### src/rtl/uart_rx.sv
// 16x-oversampling 8N1 UART receiver. Drives the register block's receive
// buffer load path (RxData/RxDone) and its framing-error flag (RxStopBit).
`timescale 1ns/1ps

module uart_rx #(
    parameter int DIV_W = 12,
    parameter int OSR   = 16
) (
    input  logic             pClk,
    input  logic             pReset,
    input  logic             RxEn,
    input  logic [DIV_W-1:0] BaudDiv,
    input  logic             Rx,
    output logic [7:0]       RxData,
    output logic             RxDone,
    output logic             RxStopBit,
    output logic             RxBusy
);

    localparam int OS_W = $clog2(OSR);
    localparam logic [OS_W-1:0] OS_LAST  = OS_W'(OSR - 1);
    localparam logic [OS_W-1:0] OS_SAMP0 = OS_W'(OSR / 2 - 1);
    localparam logic [OS_W-1:0] OS_SAMP1 = OS_W'(OSR / 2);
    localparam logic [OS_W-1:0] OS_DECIDE = OS_W'(OSR / 2 + 1);

    typedef enum logic [1:0] {
        IDLE,
        START,
        DATA,
        STOP
    } state_e;

    state_e             state_q, state_d;
    logic               rx_meta_q, rx_s_q, rx_d_q;
    logic [DIV_W-1:0]   baud_cnt_q, baud_cnt_d;
    logic [OS_W-1:0]    os_cnt_q, os_cnt_d;
    logic [3:0]         bit_cnt_q, bit_cnt_d;
    logic [1:0]         samp_q, samp_d;
    logic [7:0]         shreg_q, shreg_d;
    logic [7:0]         rx_data_q, rx_data_d;
    logic               done_q, done_d;
    logic               stop_err_q, stop_err_d;

    logic               tick;
    logic [OS_W-1:0]    os_next;
    logic               decide;
    logic               wrap;
    logic               majority;
    logic               start_det;

    // The decision tick is the one that moves os_cnt onto OS_DECIDE, so the
    // start-bit decision lands 9 ticks after the start-detect reference.
    assign tick      = (baud_cnt_q == '0);
    assign os_next   = os_cnt_q + 1'b1;
    assign decide    = tick && (os_next == OS_DECIDE);
    assign wrap      = tick && (os_cnt_q == OS_LAST);
    assign majority  = (samp_q[0] & samp_q[1]) | (samp_q[0] & rx_s_q) | (samp_q[1] & rx_s_q);
    assign start_det = RxEn && (state_q == IDLE) && !rx_s_q && rx_d_q;

    always_comb begin
        // NOTE: every next-state variable gets its hold value first, so no
        // path through the case below can infer a latch.
        state_d    = state_q;
        baud_cnt_d = tick ? BaudDiv : baud_cnt_q - 1'b1;
        os_cnt_d   = tick ? os_next : os_cnt_q;
        samp_d     = samp_q;
        bit_cnt_d  = bit_cnt_q;
        shreg_d    = shreg_q;
        rx_data_d  = rx_data_q;
        stop_err_d = stop_err_q;
        done_d     = 1'b0;

        if (tick && (os_next == OS_SAMP0)) samp_d[0] = rx_s_q;
        if (tick && (os_next == OS_SAMP1)) samp_d[1] = rx_s_q;

        if (state_q != IDLE && !RxEn) begin
            state_d = IDLE;
        end else begin
            unique case (state_q)
                IDLE: begin
                    if (start_det) begin
                        state_d    = START;
                        baud_cnt_d = BaudDiv;
                        os_cnt_d   = '0;
                        bit_cnt_d  = '0;
                    end
                end
                START: begin
                    if (decide && majority) state_d = IDLE;
                    else if (wrap)          state_d = DATA;
                end
                DATA: begin
                    if (decide) begin
                        shreg_d   = {majority, shreg_q[7:1]};
                        bit_cnt_d = bit_cnt_q + 1'b1;
                    end
                    if (wrap && bit_cnt_q == 4'd8) state_d = STOP;
                end
                STOP: begin
                    // Leave mid-stop-bit so a back-to-back start edge is caught.
                    if (decide) begin
                        rx_data_d  = shreg_q;
                        stop_err_d = ~majority;
                        done_d     = 1'b1;
                        state_d    = IDLE;
                    end
                end
                default: state_d = IDLE;
            endcase
        end
    end

    always_ff @(posedge pClk or negedge pReset) begin
        if (!pReset) begin
            // NOTE: synchroniser flops reset to the idle line level so that
            // reset release cannot look like a start edge.
            rx_meta_q  <= 1'b1;
            rx_s_q     <= 1'b1;
            rx_d_q     <= 1'b1;
            state_q    <= IDLE;
            baud_cnt_q <= '0;
            os_cnt_q   <= '0;
            bit_cnt_q  <= '0;
            samp_q     <= '0;
            shreg_q    <= '0;
            rx_data_q  <= '0;
            done_q     <= 1'b0;
            stop_err_q <= 1'b0;
        end else begin
            rx_meta_q  <= Rx;
            rx_s_q     <= rx_meta_q;
            rx_d_q     <= rx_s_q;
            state_q    <= state_d;
            baud_cnt_q <= baud_cnt_d;
            os_cnt_q   <= os_cnt_d;
            bit_cnt_q  <= bit_cnt_d;
            samp_q     <= samp_d;
            shreg_q    <= shreg_d;
            rx_data_q  <= rx_data_d;
            done_q     <= done_d;
            stop_err_q <= stop_err_d;
        end
    end

    assign RxData    = rx_data_q;
    assign RxDone    = done_q;
    assign RxStopBit = stop_err_q;
    assign RxBusy    = (state_q != IDLE);

endmodule
### config.mk
export PLATFORM = asap7
export DESIGN_NAME = uart_rx
export DESIGN_NICKNAME = d
export VERILOG_FILES = /design/src/rtl/uart_rx.sv
export SDC_FILE = /design/constraint.sdc
export NUM_CORES = 1
export LEC_CHECK = 0
export ABC_CLOCK_PERIOD_IN_PS = 260
export BUFFER_PORTS_ARGS = -buffer_cell BUFx2_ASAP7_75t_R
export CAP_MARGIN = 20
export CORE_UTILIZATION = 47
export CORNER = BC
export CTS_CLUSTER_SIZE = 14
export DETAILED_ROUTE_END_ITERATION = 7
export PLACE_DENSITY = 0.68
export RECOVER_POWER = 100
export SLEW_MARGIN = 25
export SYNTH_ARGS = -nofsm -noshare
export SYNTH_HDL_FRONTEND = slang
export SYNTH_SLANG_ARGS = --single-unit
### constraint.sdc
# times in ps, capacitances in fF
create_clock -name pClk -period 260 [get_ports pClk]
set_clock_uncertainty 5 [all_clocks]
set_input_delay 65 -clock pClk [delete_from_list [all_inputs] [get_ports pClk]]
set_output_delay 65 -clock pClk [all_outputs]
set_load 2 [all_outputs]
### asap7_excerpts/config.mk
# Excerpt of asap7/config.mk
# A value set with ?= is a default, which the design's own settings replace.
export DONT_USE_CELLS          = *x1p*_ASAP7* *xp*_ASAP7*
export DONT_USE_CELLS          += SDF* ICG*
export PLACE_DENSITY ?= 0.60
export MIN_ROUTING_LAYER       ?= M2
export MIN_CLK_ROUTING_LAYER   ?= M4
export MAX_ROUTING_LAYER       ?= M7
### asap7_excerpts/tech.lef
# Excerpt of asap7/lef/asap7_tech_1x_201209.lef
LAYER M1
  TYPE ROUTING ;
  DIRECTION VERTICAL ;
  PITCH 0.036 ;
  WIDTH 0.018 ;
END M1
LAYER M2
  TYPE ROUTING ;
  DIRECTION HORIZONTAL ;
  WIDTH 0.018 ;
  PITCH 0.045 0.036 ;
END M2
LAYER M3
  TYPE ROUTING ;
  DIRECTION VERTICAL ;
  PITCH 0.036 ;
  WIDTH 0.018 ;
END M3
LAYER M4
  TYPE ROUTING ;
  DIRECTION HORIZONTAL ;
  PITCH 0.048 ;
  WIDTH 0.024 ;
END M4
LAYER M5
  TYPE ROUTING ;
  DIRECTION VERTICAL ;
  PITCH 0.048 ;
  WIDTH 0.024 ;
END M5
LAYER M6
  TYPE ROUTING ;
  DIRECTION HORIZONTAL ;
  PITCH 0.064 ;
  WIDTH 0.032 ;
END M6
LAYER M7
  TYPE ROUTING ;
  DIRECTION VERTICAL ;
  PITCH 0.064 ;
  WIDTH 0.032 ;
  TYPE ROUTING ;
  DIRECTION VERTICAL ;
END M7
# Excerpt of asap7/lef/asap7sc7p5t_28_R_1x_220121a.lef
SITE asap7sc7p5t
  CLASS CORE ;
  SIZE 0.054 BY 0.270 ;
END asap7sc7p5t
### asap7_excerpts/setRC.tcl
# Excerpt of asap7/setRC.tcl
# Resistance in kohm and capacitance in fF, per um of wire. Final timing uses extracted values instead.
set_layer_rc -layer M2 -resistance 4.62311E-02 -capacitance 1.84542E-01
set_layer_rc -layer M3 -resistance 3.63251E-02 -capacitance 1.53955E-01
set_layer_rc -layer M4 -resistance 2.03083E-02 -capacitance 1.89434E-01
set_layer_rc -layer M5 -resistance 1.93005E-02 -capacitance 1.71593E-01
set_layer_rc -layer M6 -resistance 1.18619E-02 -capacitance 1.76146E-01
set_layer_rc -layer M7 -resistance 1.25311E-02 -capacitance 1.47030E-01
set_wire_rc -signal -resistance 3.23151E-02 -capacitance 1.73323E-01
set_wire_rc -clock -resistance 5.13971E-02 -capacitance 1.44549E-01
### asap7_excerpts/cells.lib
/* Parts of the Liberty data used for synthesis and timing (excerpt, values as in the source). It
   holds, for a selection of cell families, the type with the most total area after synthesis of the
   first run. Some cells of the worst setup path after layout of the first run are included. Some of
   that path's arcs have their delay table, with only the index points near the path's slews and
   loads. Of an arc's conditions, only those that set its delay on the path are kept. Units and
   nominal conditions, the same in each file, are given once. Other cells, attributes and tables are
   omitted. */
/* asap7/lib/NLDM/asap7sc7p5t_AO_RVT_FF_nldm_211120.lib.gz */
library (asap7sc7p5t_AO_RVT_FF_nldm_211120) {
  delay_model : table_lookup;
  capacitive_load_unit (1,ff);
  leakage_power_unit : "1pW";
  time_unit : "1ps";
  voltage_unit : "1V";
  nom_temperature : 0;
  nom_voltage : 0.77;
  operating_conditions (PVT_0P77V_0C) {
    process : 1;
    temperature : 0;
    voltage : 0.77;
  }
  lu_table_template (delay_template_7x7_x1) {
    variable_1 : input_net_transition;
    variable_2 : total_output_net_capacitance;
  }
  cell (AO21x1_ASAP7_75t_R) {
    area : 0.08748;
    leakage_power () {
      value : 82.0151;
    }
    pin (Y) {
      direction : output;
      function : "(A1 * A2) + (B)";
      max_capacitance : 46.08;
      timing () {
        related_pin : "B";
        timing_sense : positive_unate;
        timing_type : combinational;
        when : "(!A1 * A2)";
        cell_rise (delay_template_7x7_x1) {
          index_1 ("5, 10");
          index_2 ("0.72, 1.44");
          values ( \
            "10.343, 12.4777", \
            "11.8318, 13.9384" \
          );
        }
      }
    }
    pin (A1) {
      direction : input;
      capacitance : 0.620008;
      rise_capacitance : 0.620008;
      fall_capacitance : 0.611597;
    }
    pin (A2) {
      direction : input;
      capacitance : 0.634173;
      rise_capacitance : 0.634173;
      fall_capacitance : 0.634001;
    }
    pin (B) {
      direction : input;
      capacitance : 0.634463;
      rise_capacitance : 0.626818;
      fall_capacitance : 0.634463;
    }
  }
}
/* asap7/lib/NLDM/asap7sc7p5t_OA_RVT_FF_nldm_211120.lib.gz */
library (asap7sc7p5t_OA_RVT_FF_nldm_211120) {
  cell (OA21x2_ASAP7_75t_R) {
    area : 0.10206;
    leakage_power () {
      value : 118.393;
    }
    pin (Y) {
      direction : output;
      function : "(A1 * B) + (A2 * B)";
      max_capacitance : 92.16;
    }
    pin (A1) {
      direction : input;
      capacitance : 0.618357;
      rise_capacitance : 0.61012;
      fall_capacitance : 0.618357;
    }
    pin (A2) {
      direction : input;
      capacitance : 0.64849;
      rise_capacitance : 0.64849;
      fall_capacitance : 0.648421;
    }
    pin (B) {
      direction : input;
      capacitance : 0.636321;
      rise_capacitance : 0.636321;
      fall_capacitance : 0.629252;
    }
  }
}
/* asap7/lib/NLDM/asap7sc7p5t_SIMPLE_RVT_FF_nldm_211120.lib.gz */
library (asap7sc7p5t_SIMPLE_RVT_FF_nldm_250407) {
  lu_table_template (delay_template_7x7) {
    variable_1 : input_net_transition;
    variable_2 : total_output_net_capacitance;
  }
  cell (AND3x1_ASAP7_75t_R) {
    area : 0.08748;
    pin (Y) {
      direction : output;
      function : "(A * B * C)";
      max_capacitance : 46.08;
      timing () {
        related_pin : "A";
        timing_sense : positive_unate;
        timing_type : combinational;
        cell_rise (delay_template_7x7) {
          index_1 ("10, 20, 40");
          index_2 ("0.72, 1.44, 2.88");
          values ( \
            "17.3127, 19.9042, 24.3472", \
            "19.8466, 22.4517, 26.9087", \
            "23.2598, 25.891, 30.4629" \
          );
        }
      }
    }
    pin (A) {
      direction : input;
      capacitance : 0.653322;
      rise_capacitance : 0.652422;
      fall_capacitance : 0.653322;
    }
    pin (B) {
      direction : input;
      capacitance : 0.612447;
      rise_capacitance : 0.612447;
      fall_capacitance : 0.601276;
    }
    pin (C) {
      direction : input;
      capacitance : 0.645417;
      rise_capacitance : 0.645417;
      fall_capacitance : 0.633478;
    }
  }
  cell (AND5x1_ASAP7_75t_R) {
    area : 0.11664;
    pin (Y) {
      direction : output;
      function : "(A * B * C * D * E)";
      max_capacitance : 368.64;
      timing () {
        related_pin : "B";
        timing_sense : positive_unate;
        timing_type : combinational;
        cell_rise (delay_template_7x7) {
          index_1 ("20, 40");
          index_2 ("5.76, 11.52");
          values ( \
            "43.4719, 59.4063", \
            "47.1312, 63.1326" \
          );
        }
      }
    }
    pin (A) {
      direction : input;
      capacitance : 0.565781;
      rise_capacitance : 0.563914;
      fall_capacitance : 0.565781;
    }
    pin (B) {
      direction : input;
      capacitance : 0.521039;
      rise_capacitance : 0.521039;
      fall_capacitance : 0.510908;
    }
    pin (C) {
      direction : input;
      capacitance : 0.519626;
      rise_capacitance : 0.519626;
      fall_capacitance : 0.508592;
    }
    pin (D) {
      direction : input;
      capacitance : 0.519304;
      rise_capacitance : 0.519304;
      fall_capacitance : 0.507665;
    }
    pin (E) {
      direction : input;
      capacitance : 0.560405;
      rise_capacitance : 0.560405;
      fall_capacitance : 0.547897;
    }
  }
  cell (AND5x2_ASAP7_75t_R) {
    area : 0.2916;
    pin (Y) {
      direction : output;
      function : "(A * B * C * D * E)";
      max_capacitance : 368.64;
      timing () {
        related_pin : "D";
        timing_sense : positive_unate;
        timing_type : combinational;
        cell_rise (delay_template_7x7) {
          index_1 ("20, 40, 80");
          index_2 ("5.76, 11.52");
          values ( \
            "38.3119, 47.3859", \
            "40.7251, 49.857", \
            "43.8366, 53.1216" \
          );
        }
      }
    }
    pin (A) {
      direction : input;
      capacitance : 1.08663;
      rise_capacitance : 1.08328;
      fall_capacitance : 1.08663;
    }
    pin (B) {
      direction : input;
      capacitance : 1.0386;
      rise_capacitance : 1.0386;
      fall_capacitance : 1.00759;
    }
    pin (C) {
      direction : input;
      capacitance : 1.07039;
      rise_capacitance : 1.07039;
      fall_capacitance : 1.03911;
    }
    pin (D) {
      direction : input;
      capacitance : 1.03709;
      rise_capacitance : 1.03709;
      fall_capacitance : 1.00225;
    }
    pin (E) {
      direction : input;
      capacitance : 1.02537;
      rise_capacitance : 1.02537;
      fall_capacitance : 0.990492;
    }
  }
  cell (NAND2x1_ASAP7_75t_R) {
    area : 0.08748;
    cell_leakage_power : 73.0228;
    leakage_power () {
      value : 73.0228;
    }
    pin (Y) {
      direction : output;
      function : "(!A) + (!B)";
      max_capacitance : 46.08;
    }
    pin (A) {
      direction : input;
      capacitance : 1.07898;
      rise_capacitance : 1.07898;
      fall_capacitance : 1.04531;
    }
    pin (B) {
      direction : input;
      capacitance : 1.08055;
      rise_capacitance : 1.07894;
      fall_capacitance : 1.08055;
    }
  }
  cell (OR3x1_ASAP7_75t_R) {
    area : 0.08748;
    pin (Y) {
      direction : output;
      function : "(A) + (B) + (C)";
      max_capacitance : 46.08;
      timing () {
        related_pin : "B";
        timing_sense : positive_unate;
        timing_type : combinational;
        cell_rise (delay_template_7x7) {
          index_1 ("10, 20");
          index_2 ("2.88, 5.76");
          values ( \
            "17.9308, 25.5572", \
            "20.1569, 27.7995" \
          );
        }
      }
    }
    pin (A) {
      direction : input;
      capacitance : 0.653695;
      rise_capacitance : 0.653695;
      fall_capacitance : 0.652467;
    }
    pin (B) {
      direction : input;
      capacitance : 0.613187;
      rise_capacitance : 0.60146;
      fall_capacitance : 0.613187;
    }
    pin (C) {
      direction : input;
      capacitance : 0.646268;
      rise_capacitance : 0.633163;
      fall_capacitance : 0.646268;
    }
  }
}
/* asap7/lib/NLDM/asap7sc7p5t_SEQ_RVT_FF_nldm_220123.lib */
library (asap7sc7p5t_SEQ_RVT_FF_nldm_220123) {
  lu_table_template (delay_template_7x7) {
    variable_1 : input_net_transition;
    variable_2 : total_output_net_capacitance;
  }
  cell (DFFASRHQNx1_ASAP7_75t_R) {
    area : 0.37908;
    leakage_power () {
      value : 190.671;
    }
    pin (QN) {
      direction : output;
      function : "IQN";
      max_capacitance : 46.08;
      timing () {
        related_pin : "CLK";
        timing_sense : non_unate;
        timing_type : rising_edge;
        cell_rise (delay_template_7x7) {
          index_1 ("20, 40");
          index_2 ("2.88, 5.76, 11.52");
          values ( \
            "50.5411, 60.2201, 76.7139", \
            "54.4694, 64.1477, 80.6348" \
          );
        }
      }
    }
    pin (CLK) {
      direction : input;
      capacitance : 0.503152;
      rise_capacitance : 0.503152;
      fall_capacitance : 0.502958;
    }
    pin (D) {
      direction : input;
      capacitance : 0.623429;
      rise_capacitance : 0.623429;
      fall_capacitance : 0.620511;
    }
    pin (RESETN) {
      direction : input;
      capacitance : 0.802909;
      rise_capacitance : 0.802909;
      fall_capacitance : 0.800303;
    }
    pin (SETN) {
      direction : input;
      capacitance : 1.16446;
      rise_capacitance : 1.16211;
      fall_capacitance : 1.16446;
    }
    ff (IQN,IQNN) {
      clear : "!SETN";
      clocked_on : "CLK";
      next_state : "!D";
      preset : "!RESETN";
    }
  }
}
# == Use of the excerpt's cells after synthesis of the first run ==
# synth_cell_usage
cell,count,total_area_um2
DFFASRHQNx1,45,17.059
OA21x2,21,2.143
AO21x1,20,1.750
NAND2x1,18,1.575
AND3x1,16,1.400
OR3x1,7,0.612
AND5x2,2,0.583
AND5x1,1,0.117
other types (22),96,8.690
total,226,33.928

# == Cell delays on the worst setup path of the routed design of the first run ==
# Extracted parasitics: loads include the wires, and delays are computed at the effective capacitance, not at the whole load.
# layout_launch
path_type,register to register
launch_clock_arrival_ps,40.7
# layout_arcs
cell,pins,edge_in_out,wire_delay_in_ps,in_slew_ps,output_load_fF,arc_delay_ps
DFFASRHQNx1,CLK to QN,rise to rise,0.0,31.0,4.55,57.9
AND5x1,B to Y,rise to rise,0.9,38.9,4.97,44.3
AND5x2,D to Y,rise to rise,0.9,38.1,6.40,41.2
AND3x1,A to Y,rise to rise,0.8,28.1,1.96,25.4
OR3x1,B to Y,rise to rise,0.1,16.8,2.89,19.2
AND3x1,A to Y,rise to rise,0.5,20.3,0.70,19.8
AO21x1,B to Y,rise to rise,0.1,9.3,0.80,11.8
# layout_capture
arrival_time_ps,263.7
required_time_ps,283.8
slack_ps,20.1

==> results of run 1 <==
cell usage in the layout (no fill, tap or decap):
master,n
AND4x1,2
BUFx3,2
AOI221x1,1
INVx3,2
INVx1,28
NAND2x1,18
INVx2,1
AND2x4,1
OR2x2,1
NOR2x1,6
AND3x1,16
BUFx2,32
AOI211x1,1
NAND3x1,2
OA22x2,1
AND4x2,3
OAI21x1,1
MAJx2,1
OR3x1,7
AND5x1,2
OR4x1,4
AO32x1,2
OA21x2,21
AOI21x1,10
TIEHIx1,45
AND5x2,1
BUFx12,1
AO21x1,20
XNOR2x2,7
DFFASRHQNx1,45
AND2x2,17
layout make-up:
| type | instances | area share [%] |
|---|---|---|
| Multi-Input combinational cell | 145 | 37.2 |
| Clock inverter | 2 | 0.366 |
| Sequential cell | 45 | 42.8 |
| Tap cell | 62 | 4.54 |
| Timing Repair Buffer | 29 | 5.38 |
| Clock buffer | 6 | 1.50 |
| Tie cell | 45 | 4.94 |
| Inverter | 29 | 3.22 |
kinds of logic (layout without fill, tap and decap cells):
kind of cell,after synthesis,after routing
simple gates,80,80
buf+inv,35,66
fa+ha+maj,1,1
other cells,1,45
compound gates,57,57
xor+xnor,7,7
flops,45,45
flip-flops by register name, indices dropped and copies added (netlist names):
name / flops
state_q: 2
RxStopBit: 1
os_cnt_q: 4
RxDone: 1
rx_d_q: 1
shreg_q: 8
samp_q: 2
bit_cnt_q: 4
rx_meta_q: 1
RxData: 8
rx_s_q: 1
baud_cnt_q: 12
metal layers:
metal  vias up  routed length [um]  track usage [%]
M2        1246                 209             13.2
M3          97                 272             13.3
M5           0                  15             1.99
M4          18                  36             2.20
M6           0                   0                0
M7           -                   0                0
M1         862                   -                -
worst max-delay path by stage:
stage | depth (start not counted) | endpoint | slack, ps
after floorplan | 6 | RxData[0] | 41
after detailed placement | 7 | baud_cnt_q[9] | 24
after global placement | 7 | baud_cnt_q[10] | 28
final | 6 | state_q[0] | 20
after CTS | 6 | state_q[0] | 27
after global routing | 6 | state_q[0] | 12
report_power, final:
group	total [W]	internal, W	switching, W
sequential	0.000330	0.000264	0.0000659
clock	0.000146	0.0000569	0.0000888
combinational	0.000289	0.000167	0.000123
stage by stage:
stage          hold WS (ps)  utilization (%)  instances  setup WS (ps)
5_1_grt                11.5             56.5        363           12.1
3_5_place_dp           26.7             55.7        355           23.7
6_report               14.4             56.5        363           20.1
2_1_floorplan          25.8                -        270           41.5
4_1_cts                13.9             56.8        363           27.4
3_3_place_gp           26.7             55.7        355           28.2
==> results.cfg, run 1 <==
[status]
status = complete, no violations

[clock_network]
post_cts_resized = 0
postCtsSetupRepairBufs = 0
h-tree-depth = 2
clk_latency_ps = 41
cts.sinks = 45
clk_pin_slew_worst_paths_ps = 31
cts_buffer_depth = 2
cts_tree = built
cts-root-buf = BUFx2
cts_buffers = 5
cts.hold.buffers_added = 0

[cells_and_area]
final_cell_area_um2 = 39.8
diodes = 0
multi_input_comb_area_um2 = 14.8
final_nets = 316
seqCellArea_um2 = 17.1
fillCellCount = 405
drive_gt1_share_pct = 30.2
syn_to_final_growth_pct = 17.4

[floorplanning]
die_h_um = 10.5
ios = 27
start_util_pct = 48.1
die_width_um = 10.5
rows = 31
die_area_um2 = 110
fp.coreArea_um2 = 70.5

[synth]
synth-simple-area-share_pct = 23.1
syn_inst = 226
yosys_warnings = 1
synth_compound_area_share_pct = 17.5
ys_seq_area_share_pct = 50.3
ys_types = 30
synthArstFlopShare_pct = 100
synthFlopType = DFFASRHQNx1
synth.top_cells.by_area = DFFASRHQNx1 (50%), OA21x2 (6.3%), AO21x1 (5.2%), NAND2x1 (4.6%), AND2x2 (4.4%)
ys_ff_latch = 45
synth_comb_area_leader = simple AND/OR/NAND/NOR gates
synth_top_cell_by_area = DFFASRHQNx1
yosys.area_share.xor_xnor_pct = 3.31
yosysMostFrequentCell = DFFASRHQNx1
synthAdderAreaFrac_pct = 0.387
postSynthAreaPerCell_um2 = 0.150
syn_area_um2 = 33.9
yosys-top-cells-count = DFFASRHQNx1 (45), INVx1 (28), OA21x2 (21)
yosysTopAreaCellShare_pct = 50.3

[timing]
setup-tns-final_ps = 0
max_freq_mhz = 4170
post-route-period-util_pct = 92.3
fin_crit_ps = 240
worst_pin_slew_ps = 98.1
setup_violations = 0
slew_headroom_pct = 69.3
rsz0062_at_grt = no
slew_violations = 0
finalHoldViolCount = 0

[placement]
io_buffer_count = 26
place_congestion = 0.533
hpwl_um = 407
placed_area_um2 = 39.3

[flow_run]
max_cap_violations = 0

[setup_path]
worstPathRequired_ps = 284
reg2reg_setup_slack_ps = 20
crit_type = reg2reg
startpoint = baud_cnt_q[1]
critPathMaxFanout = 8
cp_top_family = simple AND/OR/NAND/NOR gates
r2r-start = baud_cnt_q[1]
crit_path_cell_trace = AND5x1 > AND5x2 > AND3x1 > OR3x1 > AND3x1 > AO21x1
reg2regPathDepth = 6
crit_path_end_kind = flop
slowest_delay_ps = 58
cp.buffers_inverters = 0
rr_endpoint = state_q[0]
cp_slowest_cell = DFFASRHQNx1
cp_common_cell = AND3x1
worst_ep_arrival_time_ps = 264
start_kind = flop

[pwr]
power_per_cell_area_nw_per_um2 = 19200
p_total_w = 0.000765
peakVddDrop_mv = 3.69
total_leakage_power_nw = 19.5

[route]
wl_per_cell_um = 1.47
wl_um = 534
drtIter0Drc = 41
drc = 0
routed_via_density = 6.12
vias = 2223
drtPass1Iterations = 2
final_antenna_net_count = 0

[min_path]
hold_path.startpoint = Rx
worst_hold_path.endpoint = rx_meta_q
min_delay_path_depth = 1
hold_class = in2reg

[global_routing]
overflow = 0
grt_usage_pct = 6.31
grt_max_degree = 30
grt_pass1_vias = 2125
grt_pass1_wl_um = 907
(Power assumes the default switching activity.)
==> inputs of run 2 (changes only) <==
--- a/config.mk
+++ b/config.mk
@@ -12,7 +12,7 @@
 export CORNER = BC
 export CTS_CLUSTER_SIZE = 14
 export DETAILED_ROUTE_END_ITERATION = 7
-export PLACE_DENSITY = 0.68
+export PLACE_DENSITY = 0.71
 export RECOVER_POWER = 100
 export SLEW_MARGIN = 25
 export SYNTH_ARGS = -nofsm -noshare
==> constraint.sdc (replaced) <==
# times in ps, capacitances in fF
create_clock -name pClk -period 260 [get_ports pClk]
set_clock_uncertainty 5 [all_clocks]
set_input_delay 65 -clock pClk [delete_from_list [all_inputs] [get_ports pClk]]
set_output_delay 65 -clock pClk [all_outputs]
set_load 0.5 [all_outputs]
==> run 2 against run 1 <==
  * Count of clock-buffer cells in the layout is 1 higher
  * Critical endpoint unchanged
  * Final cell count is 0.28% higher
  * Largest power group unchanged
  * Clock power is 10% lower
==> results.cfg, run 2 (synthesis results as in run 1) <==
[clock_network]
post_cts_resized = 0
cts_tree = built
clk_pin_slew_worst_paths_ps = 29
postCtsSetupRepairBufs = 0
cts.sinks = 45
h-tree-depth = 2
cts_buffer_depth = 2
cts-root-buf = BUFx2
cts_buffers = 5
clk_latency_ps = 40
cts.hold.buffers_added = 0

[pwr]
peakVddDrop_mv = 3.68
total_leakage_power_nw = 19.4
power_per_cell_area_nw_per_um2 = 18700

[min_path]
worst_hold_path.endpoint = rx_meta_q
hold_class = in2reg
min_delay_path_depth = 1
hold_path.startpoint = Rx

[setup_path]
cp_common_cell = AND3x1
start_kind = flop
worst_ep_arrival_time_ps = 262
slowest_delay_ps = 58
reg2regPathDepth = 6
cp_top_family = simple AND/OR/NAND/NOR gates
crit_type = reg2reg
rr_endpoint = state_q[0]
crit_path_cell_trace = AND5x1 > AND5x2 > AND3x1 > OR3x1 > AND3x1 > AO21x1
cp_slowest_cell = DFFASRHQNx1
startpoint = baud_cnt_q[1]
worstPathRequired_ps = 282
r2r-start = baud_cnt_q[1]
reg2reg_setup_slack_ps = 20
cp.buffers_inverters = 0
crit_path_end_kind = flop
critPathMaxFanout = 8

[timing]
slew_headroom_pct = 74.6
worst_pin_slew_ps = 81.2
max_freq_mhz = 4160
setup_ws_ps = 19.6
finalHoldViolCount = 0
slew_violations = 0
post-route-period-util_pct = 92.4
fin_crit_ps = 240
setup-tns-final_ps = 0
setup_violations = 0
rsz0062_at_grt = no

[flow_run]
max_cap_violations = 0

[floorplanning]
die_width_um = 10.5
rows = 31
fp.coreArea_um2 = 70.5
start_util_pct = 48.1
die_area_um2 = 110
die_h_um = 10.5
ios = 27

[placement]
hpwl_um = 411
io_buffer_count = 26
place_congestion = 0.521
pre_cts_ws_ps = 25.0

[route]
final_antenna_net_count = 0
drtIter0Drc = 50
wl_per_cell_um = 1.45
routed_via_density = 5.94
wl_um = 529
vias = 2162
drc = 0
drtPass1Iterations = 2

[cells_and_area]
diodes = 0
layout_common_cells = DFFASRHQNx1 (45), TIEHIx1 (45), BUFx2 (34)
syn_to_final_growth_pct = 17.5
drive_gt1_share_pct = 30.8
top_register = baud_cnt_q
final_nets = 317
largest_reg_flops = 12

[global_routing]
grt_pass1_vias = 2036
overflow = 0
grt_pass1_wl_um = 901
grt_max_degree = 24
grt_usage_pct = 6.26

[status]
status = complete, no violations
## run 2: per-layer routing
metal | vias to the layer above | global-route usage, % | wire length, um
M1 | 864 | - | -
M2 | 1204 | 12.6 | 197
M3 | 77 | 13.4 | 273
M4 | 17 | 2.35 | 39
M5 | 0 | 2.10 | 19
M6 | 0 | 0 | 0
M7 | - | 0 | 0
## run 2: area by class of cell
type | count | area [um2]
fillers | 376 | 30.6
flip-flops and latches | 45 | 17.1
multi-input cells | 145 | 14.8
repair buffers | 30 | 2.22
tie cells | 45 | 1.97
well taps | 62 | 1.81
inverters | 29 | 1.28
clock buffers | 7 | 0.612
clock inverters | 1 | 0.0729
## run 2: how the worst max path moves through the flow
stage                          end  cells after the start
finish                  state_q[0]                      6
global route            shreg_q[6]                      6
CTS                     state_q[0]                      6
detailed placement  baud_cnt_q[10]                      7
global placement    baud_cnt_q[10]                      7
floorplan                RxData[7]                      6
## run 2: worst reg2reg max path, delay by kind of cell (launching register included)
kind / cells / stage delay (ps)
compound gates: 1 / 12
flops: 1 / 58
simple gates: 5 / 152
## run 2: stage by stage
stage / instances / hold WS (ps) / area, um2 / total power [W] / util [%]
floorplan: 270 / 25.8 / 35.9 / 0.000589 / -
global placement: 356 / 26.2 / 39.4 / 0.000624 / 55.9
detailed placement: 356 / 26.9 / 39.4 / 0.000626 / 55.9
CTS: 364 / 14.6 / 40.1 / 0.000755 / 56.8
global route: 364 / 12.2 / 39.9 / 0.000776 / 56.5
finish: 364 / 15.4 / 39.9 / 0.000747 / 56.5
## run 2: where the power goes
| part | internal, W | total [W] | switching, W |
|---|---|---|---|
| Sequential | 0.000263 | 0.000329 | 0.0000659 |
| Clock | 0.0000505 | 0.000131 | 0.0000809 |
| Combinational | 0.000168 | 0.000286 | 0.000119 |
| Total | 0.000481 | 0.000747 | 0.000266 |
